==> config.mk <==
export PLATFORM = ihp-sg13g2
export DESIGN_NAME = ps2_mouse_packet
export DESIGN_NICKNAME = d
export VERILOG_FILES = /design/src/rtl/ps2_mouse_pkg.sv /design/src/rtl/mouse_axis_accum.sv /design/src/rtl/ps2_mouse_packet.sv
export SDC_FILE = /design/constraint.sdc
export NUM_CORES = 1
export LEC_CHECK = 0
export ABC_AREA = 1
export BUFFER_PORTS_ARGS = -buffer_cell sg13g2_buf_2
export CORE_UTILIZATION = 40
export DETAILED_ROUTE_END_ITERATION = 8
export GPL_ROUTABILITY_DRIVEN = 0
export PLACE_DENSITY = 0.7
export SLEW_MARGIN = 20
export SYNTH_ARGS = -nofsm -noshare
export SYNTH_HDL_FRONTEND = slang
export SYNTH_SLANG_ARGS = --single-unit
export TNS_END_PERCENT = 30
==> constraint.sdc <==
create_clock -name clk -period 3.95 [get_ports clk]
set_input_delay 0.79 -clock clk [delete_from_list [all_inputs] [get_ports clk]]
set_output_delay 0.79 -clock clk [all_outputs]
set_load 0.1 [all_outputs]
==> src/rtl/ps2_mouse_pkg.sv <==
// Shared types and constants for the PS/2 mouse packet decoder.
// Header bit positions follow the standard 3-byte PS/2 mouse packet layout.
package ps2_mouse_pkg;

    typedef enum logic [1:0] {
        WAIT_B0 = 2'd0,
        WAIT_B1 = 2'd1,
        WAIT_B2 = 2'd2
    } mouse_state_e;

    localparam int BTN_LSB  = 0;
    localparam int SYNC_BIT = 3;
    localparam int XSIGN    = 4;
    localparam int YSIGN    = 5;
    localparam int XOVF     = 6;
    localparam int YOVF     = 7;

    localparam int DELTA_W  = 9;
    localparam int ACC_W    = 12;
    localparam int POS_W    = 10;

endpackage

==> src/rtl/mouse_axis_accum.sv <==
// Combinational per-axis cursor update: applies a signed delta and clamps to 0..LIMIT-1.
// SUBTRACT selects pos - delta, used for Y where PS/2 reports up-positive.
module mouse_axis_accum
    import ps2_mouse_pkg::*;
#(
    parameter int LIMIT    = 640,
    parameter bit SUBTRACT = 1'b0
) (
    input  logic [POS_W-1:0]          pos,
    input  logic signed [DELTA_W-1:0] delta,
    input  logic                      ovf,
    output logic [POS_W-1:0]          pos_next
);

    localparam logic signed [ACC_W-1:0] MAX_S = ACC_W'(LIMIT - 1);

    logic signed [ACC_W-1:0] pos_s;
    logic signed [ACC_W-1:0] delta_s;
    logic signed [ACC_W-1:0] sum;

    always_comb begin
        pos_s   = signed'({{(ACC_W-POS_W){1'b0}}, pos});
        delta_s = ovf ? '0 : {{(ACC_W-DELTA_W){delta[DELTA_W-1]}}, delta};
        sum     = SUBTRACT ? (pos_s - delta_s) : (pos_s + delta_s);
        if (sum < 0)
            pos_next = '0;
        else if (sum > MAX_S)
            pos_next = POS_W'(LIMIT - 1);
        else
            pos_next = sum[POS_W-1:0];
    end

endmodule

==> src/rtl/ps2_mouse_packet.sv <==
// PS/2 mouse packet decoder: assembles 3-byte packets into a clamped cursor position.
// Define PS2_MOUSE_TIMEOUT_EN to abort partial packets after TIMEOUT_CYC idle cycles.
//
// state   | meaning
// WAIT_B0 | hunting for a header byte (bit3 set)
// WAIT_B1 | header latched, waiting for the X delta byte
// WAIT_B2 | X delta latched, waiting for the Y delta byte
module ps2_mouse_packet
    import ps2_mouse_pkg::*;
#(
    parameter int SCREEN_W    = 640,
    parameter int SCREEN_H    = 480,
    parameter int TIMEOUT_CYC = 2_500_000,
    parameter int INIT_X      = 6,
    parameter int INIT_Y      = 6
) (
    input  logic             clk,
    input  logic             rst,
    input  logic [7:0]       rx_data,
    input  logic             rx_done_tick,
    output logic [POS_W-1:0] mouse_x,
    output logic [POS_W-1:0] mouse_y,
    output logic [2:0]       buttons,
    output logic             pkt_valid,
    output logic             sync_err
);

    mouse_state_e      state;
    logic [7:0]        header;
    logic [7:0]        byte1;
    logic [POS_W-1:0]  x_next;
    logic [POS_W-1:0]  y_next;

    mouse_axis_accum #(.LIMIT(SCREEN_W), .SUBTRACT(1'b0)) u_axis_x (
        .pos      (mouse_x),
        .delta    ({header[XSIGN], byte1}),
        .ovf      (header[XOVF]),
        .pos_next (x_next)
    );

    // Y delta comes straight from the incoming byte so the update lands one cycle after byte2.
    mouse_axis_accum #(.LIMIT(SCREEN_H), .SUBTRACT(1'b1)) u_axis_y (
        .pos      (mouse_y),
        .delta    ({header[YSIGN], rx_data}),
        .ovf      (header[YOVF]),
        .pos_next (y_next)
    );

`ifdef PS2_MOUSE_TIMEOUT_EN
    localparam int TMO_W = $clog2(TIMEOUT_CYC + 1);

    logic [TMO_W-1:0] tmo_cnt;
    logic             tmo_hit;

    assign tmo_hit = (tmo_cnt == TMO_W'(TIMEOUT_CYC));

    always_ff @(posedge clk or negedge rst) begin
        if (!rst)
            tmo_cnt <= '0;
        else if (rx_done_tick || state == WAIT_B0)
            tmo_cnt <= '0;
        else if (!tmo_hit)
            tmo_cnt <= tmo_cnt + 1'b1;
    end
`endif

    always_ff @(posedge clk or negedge rst) begin
        if (!rst) begin
            state     <= WAIT_B0;
            header    <= '0;
            byte1     <= '0;
            mouse_x   <= POS_W'(INIT_X);
            mouse_y   <= POS_W'(INIT_Y);
            buttons   <= '0;
            pkt_valid <= 1'b0;
            sync_err  <= 1'b0;
        end else begin
            pkt_valid <= 1'b0;
            sync_err  <= 1'b0;
            if (rx_done_tick) begin
                case (state)
                    WAIT_B0: begin
                        if (rx_data[SYNC_BIT]) begin
                            header <= rx_data;
                            state  <= WAIT_B1;
                        end else begin
                            sync_err <= 1'b1;
                        end
                    end
                    WAIT_B1: begin
                        byte1 <= rx_data;
                        state <= WAIT_B2;
                    end
                    WAIT_B2: begin
                        mouse_x   <= x_next;
                        mouse_y   <= y_next;
                        buttons   <= header[BTN_LSB +: 3];
                        pkt_valid <= 1'b1;
                        state     <= WAIT_B0;
                    end
                    default: state <= WAIT_B0;
                endcase
            end
`ifdef PS2_MOUSE_TIMEOUT_EN
            // A byte arriving on the expiry cycle takes priority over the abort.
            else if (state != WAIT_B0 && tmo_hit) begin
                state    <= WAIT_B0;
                sync_err <= 1'b1;
            end
`endif
        end
    end

endmodule

After elaboration in Yosys (flattened, before gate mapping). Index checks and enable logic that the tools add are counted.

$add $sub $neg: 2. Order comparisons: 4. Equal/unequal tests: 3. Multiplexer cells: 13. Reductions and logical operators: 5.

Operator list (number): 10-bit two-way mux (4); 12-bit by 1-bit less-than comparator with 1-bit output, second input constant (2); 12-bit two-way mux (2); 11-bit by 12-bit adder with 12-bit output (1); 12-bit by 10-bit greater-than comparator with 1-bit output, second input constant (1); 12-bit by 11-bit greater-than comparator with 1-bit output, second input constant (1); 11-bit by 12-bit subtractor with 12-bit output (1); 2-bit AND reduction (3); 1-bit two-way mux (5); 2-bit one-hot mux with 2 select lines (1); 3-bit AND reduction (1); 2-bit by 1-bit == test with 1-bit output, second input constant (1); 2-bit == test, second input constant (1); 2-bit logical NOT (1); 2-bit two-way mux (1); 2-bit != test, second input constant (1).

Register bits: 43. Input bits: 11.

Depth between registers and ports, before layout. Gate-level depths: netlist of run 1.

Depth in word-level cells: 5. Depth in mapped cells: 20.

Cells and area by module. From an unflattened synthesis of run 1, not the netlist that was laid out.

Cells, all modules: 367. Area, all modules: 5044.0 µm².

Modules (own cells, without submodules): ps2_mouse_packet (times used 1, cells an instance 182, area each 3311.3 µm²); mouse_axis_accum (u_axis_y) (times used 1, cells an instance 102, area each 938.0 µm²); mouse_axis_accum (u_axis_x) (times used 1, cells an instance 83, area each 794.7 µm²).

Worst setup path after synthesis of run 1. No wires, ideal clock.

Kind: input to register. From: input port rx_data[0]. To: register mouse_y[5]. Library setup time: 0.128 ns. Data arrival time: 2.015 ns. Data required time: 3.822 ns. Slack: 1.807 ns. Stages on the path: 17. Buffers on the path: 0. Cell sequence: nand3_1 -> a21oi_2 -> o21ai_1 -> nand2_1 -> nand2_2 -> nand2_1 -> nand2_2 -> nand2_1 -> nand2_2 -> o21ai_1 -> nand2b_1 -> nand2_2 -> nand2_1 -> nand2_1 -> nand2_2 -> nand3_1 -> o21ai_1.

Cells in the longest elaborated chain, start to end: 5. Elaborated cells on any way between the ends: 6. Those cells by class: 1 x add/sub; 2 x order compare; 3 x mux.

RTL lines: start: declaration (RTL line ps2_mouse_packet.sv:19) `input logic [7:0] rx_data,`; 12-bit two-way mux * (RTL line mouse_axis_accum.sv:23) `delta_s = ovf ? '0 : {{(ACC_W-DELTA_W){delta[DELTA_W-1]}}, delta};`; 11-bit by 12-bit subtractor with 12-bit output * (RTL line mouse_axis_accum.sv:24) `sum = SUBTRACT ? (pos_s - delta_s) : (pos_s + delta_s);`; 12-bit by 10-bit greater-than comparator with 1-bit output (RTL line mouse_axis_accum.sv:27) `else if (sum > MAX_S)`; 10-bit two-way mux (RTL line mouse_axis_accum.sv:27); 10-bit two-way mux * (RTL line mouse_axis_accum.sv:25) `if (sum < 0)`; end signal: assignment (RTL line ps2_mouse_packet.sv:73) `mouse_y <= POS_W'(INIT_Y);`; end signal: assignment (RTL line ps2_mouse_packet.sv:96) `mouse_y <= y_next;`; end: declaration (RTL line ps2_mouse_packet.sv:22) `output logic [POS_W-1:0] mouse_y,`.

Mark *: on every way between the ends. The rest lies on a longest branch, timed or not. A chain may end at the register's enable or synchronous reset.

Worst setup path after layout of run 1.
From: input port rx_data[0]. To: register mouse_y[1].

The elaborated chain is that of the path after synthesis.

==> results of run 1 <==
[layer usage]
| metal | track usage | vias up | part of all wire |
|---|---|---|---|
| Metal1 | - | 1073 | - |
| Metal5 | 0 | - | 0 |
| Metal3 | 0.0896 | 3 | 0.46 |
| Metal4 | 0 | 0 | 0.0023 |
| Metal2 | 0.134 | 842 | 0.54 |
[path summary, 6_finish.rpt]
| path | to | slack, ns | cells after the start |
|---|---|---|---|
| worst max register to register | mouse_x[6] | 1.91 | 21 |
| max in group asynchronous | mouse_x[1] | 2.37 | 4 |
| worst max-delay path | mouse_y[1] | 1.75 | 18 |
| worst min register to register | sync_err | 0.26 | 1 |
| min in group asynchronous | mouse_y[4] | 0.80 | 1 |
| worst min-delay path | sync_err | 0.26 | 1 |
[critical path: stages]
cell and delay (ns):
buf_2 0.06, nand3_1 0.18, a21oi_2 0.13, o21ai_1 0.11
nand2_1 0.06, nand2_2 0.06, nand2_1 0.05, nand2_2 0.06
nand2_1 0.05, nand2_2 0.06, o21ai_1 0.13, nand2b_1 0.13
nand2_2 0.07, nand2_1 0.04, nand2_1 0.09, nand2_2 0.09
nand3_1 0.09, a21oi_1 0.09
[layout by cell type (no fill, tap or decap)]
cell       n
buf_4      9
xnor2_1   13
nand4_1    2
a21o_1     1
nand2b_1   6
inv_4      1
o21ai_1   27
nor4_1     1
nor2b_1    6
inv_1     36
buf_1     13
mux2_1     5
a21oi_2    2
nor3_1     3
nor2_1     9
a21oi_1   15
tielo      1
inv_8      1
nand2_1   74
nand3_1   24
buf_2     34
dfrbpq_1  41
nand2_2   13
nor2_2     4
xor2_1     7
[synthesized netlist by cell type (4+ instances only)]
cell      instances  area share
mux2_1            5       0.021
inv_1            29       0.037
a21oi_1          15       0.032
buf_1             7       0.012
o21ai_1          27       0.058
nor2_2            4       0.010
nand2b_1          6       0.013
nand2_1          74        0.13
nor2_1            9       0.015
xnor2_1          13       0.044
dfrbpq_1         41        0.47
xor2_1            7       0.024
nor2b_1           6       0.013
nand2_2          13       0.033
nand3_1          24       0.051
[cell families (layout without fill, tap and decap cells)]
| logic type | Yosys count | in the layout | share of synthesized area |
|---|---|---|---|
| XOR/XNOR | 20 | 20 | 0.0682 |
| AO/OA/AOI/OAI | 45 | 45 | 0.0994 |
| buffers and inverters | 40 | 94 | 0.0614 |
| flip-flops | 41 | 41 | 0.472 |
| AND/OR/NAND/NOR | 142 | 142 | 0.276 |
| other | 1 | 1 | 0.00171 |
| multiplexers | 5 | 5 | 0.0213 |
[per-stage QoR]
step                      hold slack (ns)  cells  area (um2)
after floorplan                     0.236    294        4250
after global placement              0.243    332        4580
after detailed placement            0.251    332        4580
after CTS                           0.263    348        4750
after global routing                0.272    348        4750
final                               0.264    348        4750
[state kept, by name, summed over array words and instances, names as in the netlist]
signal / cells
byte1: 8
mouse_x: 10
state: 2
header: 7
sync_err: 1
buttons: 3
mouse_y: 9
pkt_valid: 1
[report_power, final]
group,internal [mW],switching [mW]
clock,0.0890,0.0956
sequential,0.781,0.0832
combinational,0.300,0.697
total,1.17,0.876
[final cells by class]
| class | instances | area [um2] | area share |
|---|---|---|---|
| clock inverter | 7 | 38.1 | 0.00802 |
| sequential | 41 | 2010 | 0.423 |
| tie | 1 | 7.26 | 0.00153 |
| multi-input combinational | 212 | 1980 | 0.416 |
| inverter | 31 | 187 | 0.0393 |
| clock buffer | 9 | 131 | 0.0275 |
| timing repair buffer | 47 | 403 | 0.0848 |
==> flow_summary.toml, run 1 <==
[synthesis]
syn_inst = 294
ys_ff_latch = 41
syn_area_um2 = 4250
synth-warning-count = 1
syn_area_per_cell_um2 = 14.5
seq_area_frac_synth = 0.472
ys.flop_type = "dfrbpq_1"
syn_nets = 305
synthDistinctLibCells = 25

[timing]
rsz0062_at_grt = "false"
relSlewSlack = 0.817
slew_violations = 0
drv_fanout = 0
hold_violations = 0
tightest_slew_ns = 0.459
finalSetupTns_ns = 0
finalSetupViolations = 0
layout_setup_ws_ns = 1.75
skew_ns = 0.00428
max_freq_ghz = 0.454
period_minus_slack_ns = 2.21
post-route-period-util = 0.558

[drt]
wl_metal2_um = 3830
metal3_length_um = 3250
drc = 0
drtIter0Drc = 78
post_drt_wl_per_cell_um = 20.4
vias = 1918
viasPerCell = 5.51
metal4WireLength_um = 16
wl_um = 7100
firstDrtPassIters = 4
antenna_left = 0

[min_path]
hold_path_class = "flop to flop"
hp-start = "state[1]"

[clock_tree]
cts-root-buf = "buf_4"
tritoncts = "built"
worstSkewPairLatency_ns = 0.22
cts.sinks = 41
cts.clk_slew.worst_paths_ns = 0.04
post-cts-setup-buffers = 0
htreeDepth = 3
numCtsBuffers = 9
clk_path_buf_depth = 2
cts_hold_buf = 0
cts-resized-gates = 0

[die]
rows = 26
nWellTaps = 0
io_pins = 36
start_util = 0.421
die_h_um = 138
coreArea_um2 = 10100
design.die.area_um2 = 19100
die_w_um = 138

[cells_and_area]
fin_nets = 354
num_antenna_cells = 0
drive_gt1_frac = 0.184
fin_util = 0.471
syn2layout_area_growth_pct = 11.7
filler_cell_count = 630

[grt]
antenna_found_initial = 0
grt.total_usage = 0.0546
grt_pass1_wl_um = 11900
grt_overflow = 0
grt_pass1_vias = 2057
grt_max_degree = 9

[worst_setup_path]
cp-end-kind = "flop"
worst-path-max-fanout = 6
critPathArrivalTime_ns = 2.30
crit_start = "rx_data[0]"
start_kind = "input pin"
required_ns = 4.05
timing.rr.start = "header[6]"
critPathKind = "input pin to flop"

[placement]
pre_cts_ws_ns = 1.51
io_buffer_count = 34
hpwlAfterDp_um = 5620

[power]
finalPower_mw = 2.05
peakVddDrop_v = 0.00613
power_density_nw_per_um2 = 431
p_leak_nw = 351

[flow_run]
max_cap_viol_count = 0

[run_status]
outcome = "finished clean"
No activity file was read; power rests on OpenSTA's default activity.
==> inputs of run 2 (changes only) <==
--- a/config.mk
+++ b/config.mk
@@ -5,7 +5,7 @@
 export SDC_FILE = /design/constraint.sdc
 export NUM_CORES = 1
 export LEC_CHECK = 0
-export ABC_AREA = 1
+export ABC_AREA = 0
 export BUFFER_PORTS_ARGS = -buffer_cell sg13g2_buf_2
 export CORE_UTILIZATION = 40
 export DETAILED_ROUTE_END_ITERATION = 8
==> constraint.sdc (replaced) <==
create_clock -name clk -period 2 [get_ports clk]
set_input_delay 0.4 -clock clk [delete_from_list [all_inputs] [get_ports clk]]
set_output_delay 0.4 -clock clk [all_outputs]
set_load 0.1 [all_outputs]
==> run 2 against run 1 <==
Net effect:
- cell area grew 36%
- area after synthesis grew 39%
- via count grew 77%
- clock power grew 98%
- cell count grew 46%
- die area grew 29%
==> flow_summary.toml, run 2 <==
[run_status]
outcome = "finished clean"

[power]
p_leak_nw = 503
internal_power_mw = 2.40
power_density_nw_per_um2 = 667
peakVddDrop_v = 0.00715
switchingPower_mw = 1.92
power.share.switching = 0.444
combPwrFrac = 0.529
seqPwrFrac = 0.386
p_clk_frac = 0.085

[clock_tree]
tritoncts = "built"
worstSkewPairLatency_ns = 0.23
cts.clk_slew.worst_paths_ns = 0.04
numCtsBuffers = 9
cts_hold_buf = 0
cts.sinks = 41
cts-root-buf = "buf_4"
clk_path_buf_depth = 2
htreeDepth = 3

[grt]
grt_max_degree = 9
grt_use_metal4 = 0.00763
grt.total_usage = 0.0698
grt_util_metal3 = 0.0979
grt_overflow = 0
grt.busiest_layer = "Metal2"
antenna_found_initial = 0
grt_pass1_wl_um = 20000
grt_pass1_vias = 3317
use_metal2 = 0.184

[cells_and_area]
fin_nets = 515
regMostFlops = "mouse_x"
multiInputGateArea_um2 = 3500
layout.cells.most_common_list = "59 x o21ai_1, 49 x buf_1, 46 x nand2_1"
largest_register_ffs = 10
area.sequential_um2 = 2010
num_antenna_cells = 0
drive_gt1_frac = 0.114
filler_cell_count = 893
syn2layout_area_growth_pct = 9.56
final_common_cell = "o21ai_1"
largest_registers = "mouse_x (10), mouse_y (9), byte1 (8)"

[synthesis]
synth.most_common_cell = "o21ai_1"
seq_area_frac_synth = 0.339
syn_nets = 454
ys.flop_type = "dfrbpq_1"
syn_area_per_cell_um2 = 13.4
yosys.area.top_type = "dfrbpq_1"
syn_area_um2 = 5920
ys_ff_latch = 41
synth_area_leaders = "dfrbpq_1 34%, o21ai_1 9.0%, nand2_1 5.6%, nor2_1 4.4%, mux2_1 4.0%"
synth-warning-count = 1
syn_inst = 443
synth_top_area_share = 0.339
synthDistinctLibCells = 37
ys_top_cells_by_count = "59 x o21ai_1, 46 x nand2_1, 41 x dfrbpq_1"

[worst_setup_path]
rr_worst_depth = 9
cp-end-kind = "flop"
worst_path_max_delay_cell = "nor4_1"
timing.rr.start = "byte1[0]"
start_kind = "flop"
critPathArrivalTime_ns = 1.93
slowest_delay_ns = 0.28
crit_chain = "nand3_1 -> nor2_1 -> nor4_2 -> nor4_1 -> nor2_2 -> a221oi_1 -> nand3b_1 -> and4_1 -> a221oi_1"
reg2reg_slack_ns = 0.16
crit_family = "simple AND/OR/NAND/NOR gates"
reg2reg_to = "mouse_x[2]"
cp_num_buf_inv = 0
cp_common_cell = "a221oi_1"
critPathKind = "flop to flop"
worst-path-max-fanout = 6
required_ns = 2.09

[drt]
post_drt_wl_per_cell_um = 24.3
viasPerCell = 6.67
firstDrtPassIters = 4
drc = 0
wl_um = 12400
antenna_left = 0
vias = 3395
drtIter0Drc = 257

[timing]
hold_violations = 0
rsz0062_at_grt = "false"
skew_ns = 0.00543
slew_violations = 0
tightest_slew_ns = 0.279
post-route-period-util = 0.919
drv_fanout = 0
finalSetupViolations = 0
max_freq_ghz = 0.544
hold_ws_ns = 0.285
layout_setup_ws_ns = 0.161
relSlewSlack = 0.889
period_minus_slack_ns = 1.84

[die]
design.die.area_um2 = 24500
rows = 31
die_h_um = 157
io_pins = 36
coreArea_um2 = 14200
start_util = 0.418
die_w_um = 157
nWellTaps = 0

[placement]
io_buffer_count = 34
pre_cts_ws_ns = -0.0427
hpwlAfterDp_um = 10100

[min_path]
hold_path_class = "flop to flop"
hp-start = "state[1]"
whs_path_depth = 1
min_to = "sync_err"

[flow_run]
max_cap_viol_count = 0
[run 2: cell types whose count changed after synthesis, sizes merged, moves of 10 or more]
cell / previous run / this run
buf: 9 / 34
nor4: 1 / 12
nand2: 87 / 46
a22oi: 0 / 10
nand2b: 6 / 16
nor3: 3 / 20
o21ai: 27 / 59
nor2: 13 / 36
a221oi: 0 / 11
a21o: 1 / 15
inv: 31 / 21
[run 2: area by class of cell]
cell class                 instances  area share
timing repair buffer              84       0.104
clock buffer                       9      0.0201
tie                                1     0.00112
inverter                          21      0.0187
multi-input combinational        346       0.540
clock inverter                     7     0.00588
sequential                        41       0.310
[run 2: cell families (layout without fill, tap and decap cells)]
kind of cell	count (synthesis)	count (layout)	synth area share
AO/OA/AOI/OAI	119	119	0.207
XOR/XNOR	13	13	0.0319
buffers and inverters	55	121	0.0705
flip-flops	41	41	0.339
multiplexers	13	13	0.0399
other	1	1	0.00123
AND/OR/NAND/NOR	201	201	0.311
[run 2: worst max-delay path by stage]
| stage | startpoint | to | cells after the start |
|---|---|---|---|
| floorplan | mouse_y[0] | mouse_y[3] | 8 |
| global placement | rx_data[0] | mouse_y[4] | 10 |
| detailed placement | rx_data[0] | mouse_y[2] | 10 |
| CTS | byte1[0] | mouse_x[2] | 9 |
| global route | byte1[0] | mouse_x[1] | 9 |
| finish | byte1[0] | mouse_x[2] | 9 |
[run 2: metrics by stage]
step	instance area, um2	utilization	total power, mW	TNS (ns)	instances
global route	6480	0.458	4.62	0	509
detailed placement	6290	0.444	3.94	-0.0614	492
CTS	6460	0.456	4.31	0	508
finish	6480	0.458	4.32	0	509
floorplan	5920	-	3.44	0	443
global placement	6290	0.444	3.87	0	492
[run 2: repair_timing]
action,4_1_cts,5_1_grt
setup endpoints to repair,0,7
gates resized for setup,0,3
setup buffers,0,1
[run 2: routing by layer]
layer	wire, um	share of wire
Metal2	6650	0.54
Metal3	4940	0.40
Metal4	788	0.064
Metal5	1	0.000081
[run 2: power groups by stage]
| stage | logic, mW | clock network, mW | registers [mW] |
|---|---|---|---|
| 5_1_grt | 2.50 | 0.419 | 1.71 |
| 2_1_floorplan | 1.44 | 0 | 2.00 |
| 6_report | 2.29 | 0.366 | 1.67 |
| 3_5_place_dp | 2.26 | 0 | 1.68 |
| 3_3_place_gp | 2.20 | 0 | 1.67 |
| 4_1_cts | 2.26 | 0.378 | 1.67 |
==> inputs of run 3 (changes only) <==
--- a/config.mk
+++ b/config.mk
@@ -7,12 +7,13 @@
 export LEC_CHECK = 0
 export ABC_AREA = 0
 export BUFFER_PORTS_ARGS = -buffer_cell sg13g2_buf_2
+export CAP_MARGIN = 30
 export CORE_UTILIZATION = 40
 export DETAILED_ROUTE_END_ITERATION = 8
 export GPL_ROUTABILITY_DRIVEN = 0
-export PLACE_DENSITY = 0.7
 export SLEW_MARGIN = 20
 export SYNTH_ARGS = -nofsm -noshare
 export SYNTH_HDL_FRONTEND = slang
+export SYNTH_HIERARCHICAL = 1
 export SYNTH_SLANG_ARGS = --single-unit
 export TNS_END_PERCENT = 30
==> run 3 against run 2 <==
Net effect:
- the flow now finishes with violations (negative setup slack)
- register-to-register slack worse by 0.19 ns
- sequential share of layout area rose by 1.1 points
- global-route usage shrank 0.85 points
- critical path type unchanged
- largest power group unchanged
==> flow_summary.toml, run 3 <==
[synthesis]
ys_ff_latch = 42
synth_area_leaders = "dfrbpq_1 37%, mux2_1 11%, xnor2_1 6.0%, o21ai_1 5.1%, a21oi_1 4.7%"
synth-warning-count = 5
synthDistinctLibCells = 36
ys.flop_type = "dfrbpq_1"
ys_top_cells_by_count = "42 x dfrbpq_1, 34 x mux2_1, 31 x o21ai_1"
syn_area_per_cell_um2 = 15.1
syn_area_um2 = 5550
syn_nets = 378
synth_top_area_share = 0.371
yosys.area.top_type = "dfrbpq_1"
seq_area_frac_synth = 0.371
syn_inst = 367
synth.most_common_cell = "dfrbpq_1"

[run_status]
outcome = "finished with violations"
violations = "negative setup slack"

[clock_tree]
htreeDepth = 3
cts-root-buf = "buf_4"
numCtsBuffers = 9
clk_path_buf_depth = 2
tritoncts = "built"
cts.clk_slew.worst_paths_ns = 0.05
cts.sinks = 42
worstSkewPairLatency_ns = 0.23
cts_hold_buf = 0

[placement]
place_area_um2 = 6130
hpwlAfterDp_um = 8140
pre_cts_ws_ns = -0.210
io_buffer_count = 35

[power]
peakVddDrop_v = 0.00609
internal_power_mw = 2.82
combPwrFrac = 0.548
switchingPower_mw = 2.17
p_leak_nw = 455
finalPower_mw = 4.99
seqPwrFrac = 0.376
p_clk_frac = 0.076
power.share.switching = 0.435
power_density_nw_per_um2 = 776

[drt]
viasPerCell = 5.90
drc = 0
wl_um = 10300
antenna_left = 0
drtIter0Drc = 166
post_drt_wl_per_cell_um = 22.1
vias = 2761
firstDrtPassIters = 4

[die]
rows = 30
design.die.area_um2 = 23300
io_pins = 36
start_util = 0.418
nWellTaps = 0
coreArea_um2 = 13300
die_w_um = 153
die_h_um = 153

[timing]
period_minus_slack_ns = 2.03
skew_ns = 0.00707
hold_ws_ns = 0.298
max_freq_ghz = 0.493
finalSetupTns_ns = -0.0741
hold_violations = 0
slew_violations = 0
finalSetupViolations = 5
layout_setup_ws_ns = -0.0265
relSlewSlack = 0.844
tightest_slew_ns = 0.391
drv_fanout = 0
rsz0062_at_grt = "true"
post-route-period-util = 1.01

[worst_setup_path]
reg2reg_to = "mouse_y[3]"
start_kind = "flop"
cp_common_cell = "buf_1"
rr_worst_depth = 15
worst_path_max_delay_cell = "or4_1"
worst-path-max-fanout = 6
critPathArrivalTime_ns = 2.14
timing.rr.start = "mouse_y[0]"
slowest_delay_ns = 0.22
crit_start = "mouse_y[0]"
required_ns = 2.11
reg2reg_slack_ns = -0.03
cp-end-kind = "flop"
critPathKind = "flop to flop"
crit_chain = "nand2b_2 -> a221oi_1 -> or4_2 -> buf_1 -> buf_1 -> nand3_1 -> a21oi_1 -> o21ai_1 -> a22oi_1 -> buf_1 -> nor3_1 -> or4_1 -> buf_4 -> a21oi_2 -> mux2_1"

[flow_run]
max_cap_viol_count = 0

[grt]
grt_max_degree = 9
grt.total_usage = 0.0613
antenna_found_initial = 0
grt_pass1_vias = 2652
grt_overflow = 0
grt_pass1_wl_um = 16700

[min_path]
min_to = "mouse_x[1]"
hp-start = "mouse_x[1]"
hold_path_class = "flop to flop"
whs_path_depth = 2

[cells_and_area]
drive_gt1_frac = 0.158
final_common_cell = "buf_1"
fin_nets = 474
num_antenna_cells = 0
syn2layout_area_growth_pct = 16.0
layout.cells.most_common_list = "64 x buf_1, 37 x dfrbpq_1, 37 x buf_2"
fin_area_um2 = 6430
largest_registers = "mouse_x (10), mouse_y (10), byte1 (8)"
[run 3: power by group through the flow]
stage | clock network (mW) | logic (mW) | registers, mW
global placement | 0 | 2.58 | 1.88
floorplan | 0 | 1.56 | 2.41
finish | 0.381 | 2.74 | 1.88
CTS | 0.393 | 2.63 | 1.88
global route | 0.425 | 2.97 | 1.93
detailed placement | 0 | 2.62 | 1.90
[run 3: per-stage QoR]
step,cells,utilization
6_report,468,0.484
2_1_floorplan,367,-
5_1_grt,468,0.484
3_5_place_dp,441,0.461
3_3_place_gp,441,0.461
4_1_cts,457,0.474
[run 3: worst max-delay path by stage]
stage / slack [ns] / depth (start not counted) / endpoint
6_report: -0.03 / 15 / mouse_y[3]
2_1_floorplan: 0.005 / 12 / mouse_y[6]
3_3_place_gp: -0.12 / 12 / mouse_y[0]
4_1_cts: 0.001 / 11 / mouse_y[3]
3_5_place_dp: -0.21 / 12 / mouse_y[3]
5_1_grt: -0.18 / 15 / mouse_y[3]
[run 3: logic make-up (layout without fill, tap and decap cells)]
group / count (synthesis) / in the layout / synth area share
buffers and inverters: 39 / 140 / 0.0540
other: 1 / 1 / 0.00131
multiplexers: 34 / 34 / 0.111
AND/OR/NAND/NOR: 142 / 142 / 0.242
flip-flops: 42 / 42 / 0.371
XOR/XNOR: 29 / 29 / 0.0759
AO/OA/AOI/OAI: 80 / 80 / 0.145
[run 3: per-layer routing]
layer	wire, um	part of all wire	vias to the layer above	GRT usage
Metal4	209	0.020	0	0
Metal5	0	0	-	0
Metal1	-	-	1513	-
Metal3	4130	0.40	45	0.0922
Metal2	6010	0.58	1203	0.161
[run 3: area by class of cell]
class	instances	area, um2
fillers	813	6850
multi-input cells	285	3250
flip-flops and latches	42	2070
repair buffers	101	807
clock buffers	10	138
inverters	23	132
clock inverters	6	32.7
tie cells	1	7.26
[run 3: what timing repair did]
action | CTS | global route
resized for setup | 0 | 10
endpoints found under the setup margin | 1 | 15
endpoints found under the hold margin | 0 | 0
pin swaps | 2 | 11
setup buffers | 0 | 11
[run 3: worst max-delay path: cells and delay by family (launching register included)]
family	cells	cell delay (ns)
compound gates	5	0.57
flops	1	0.20
buf+inv	4	0.38
mux	1	0.11
simple gates	5	0.66
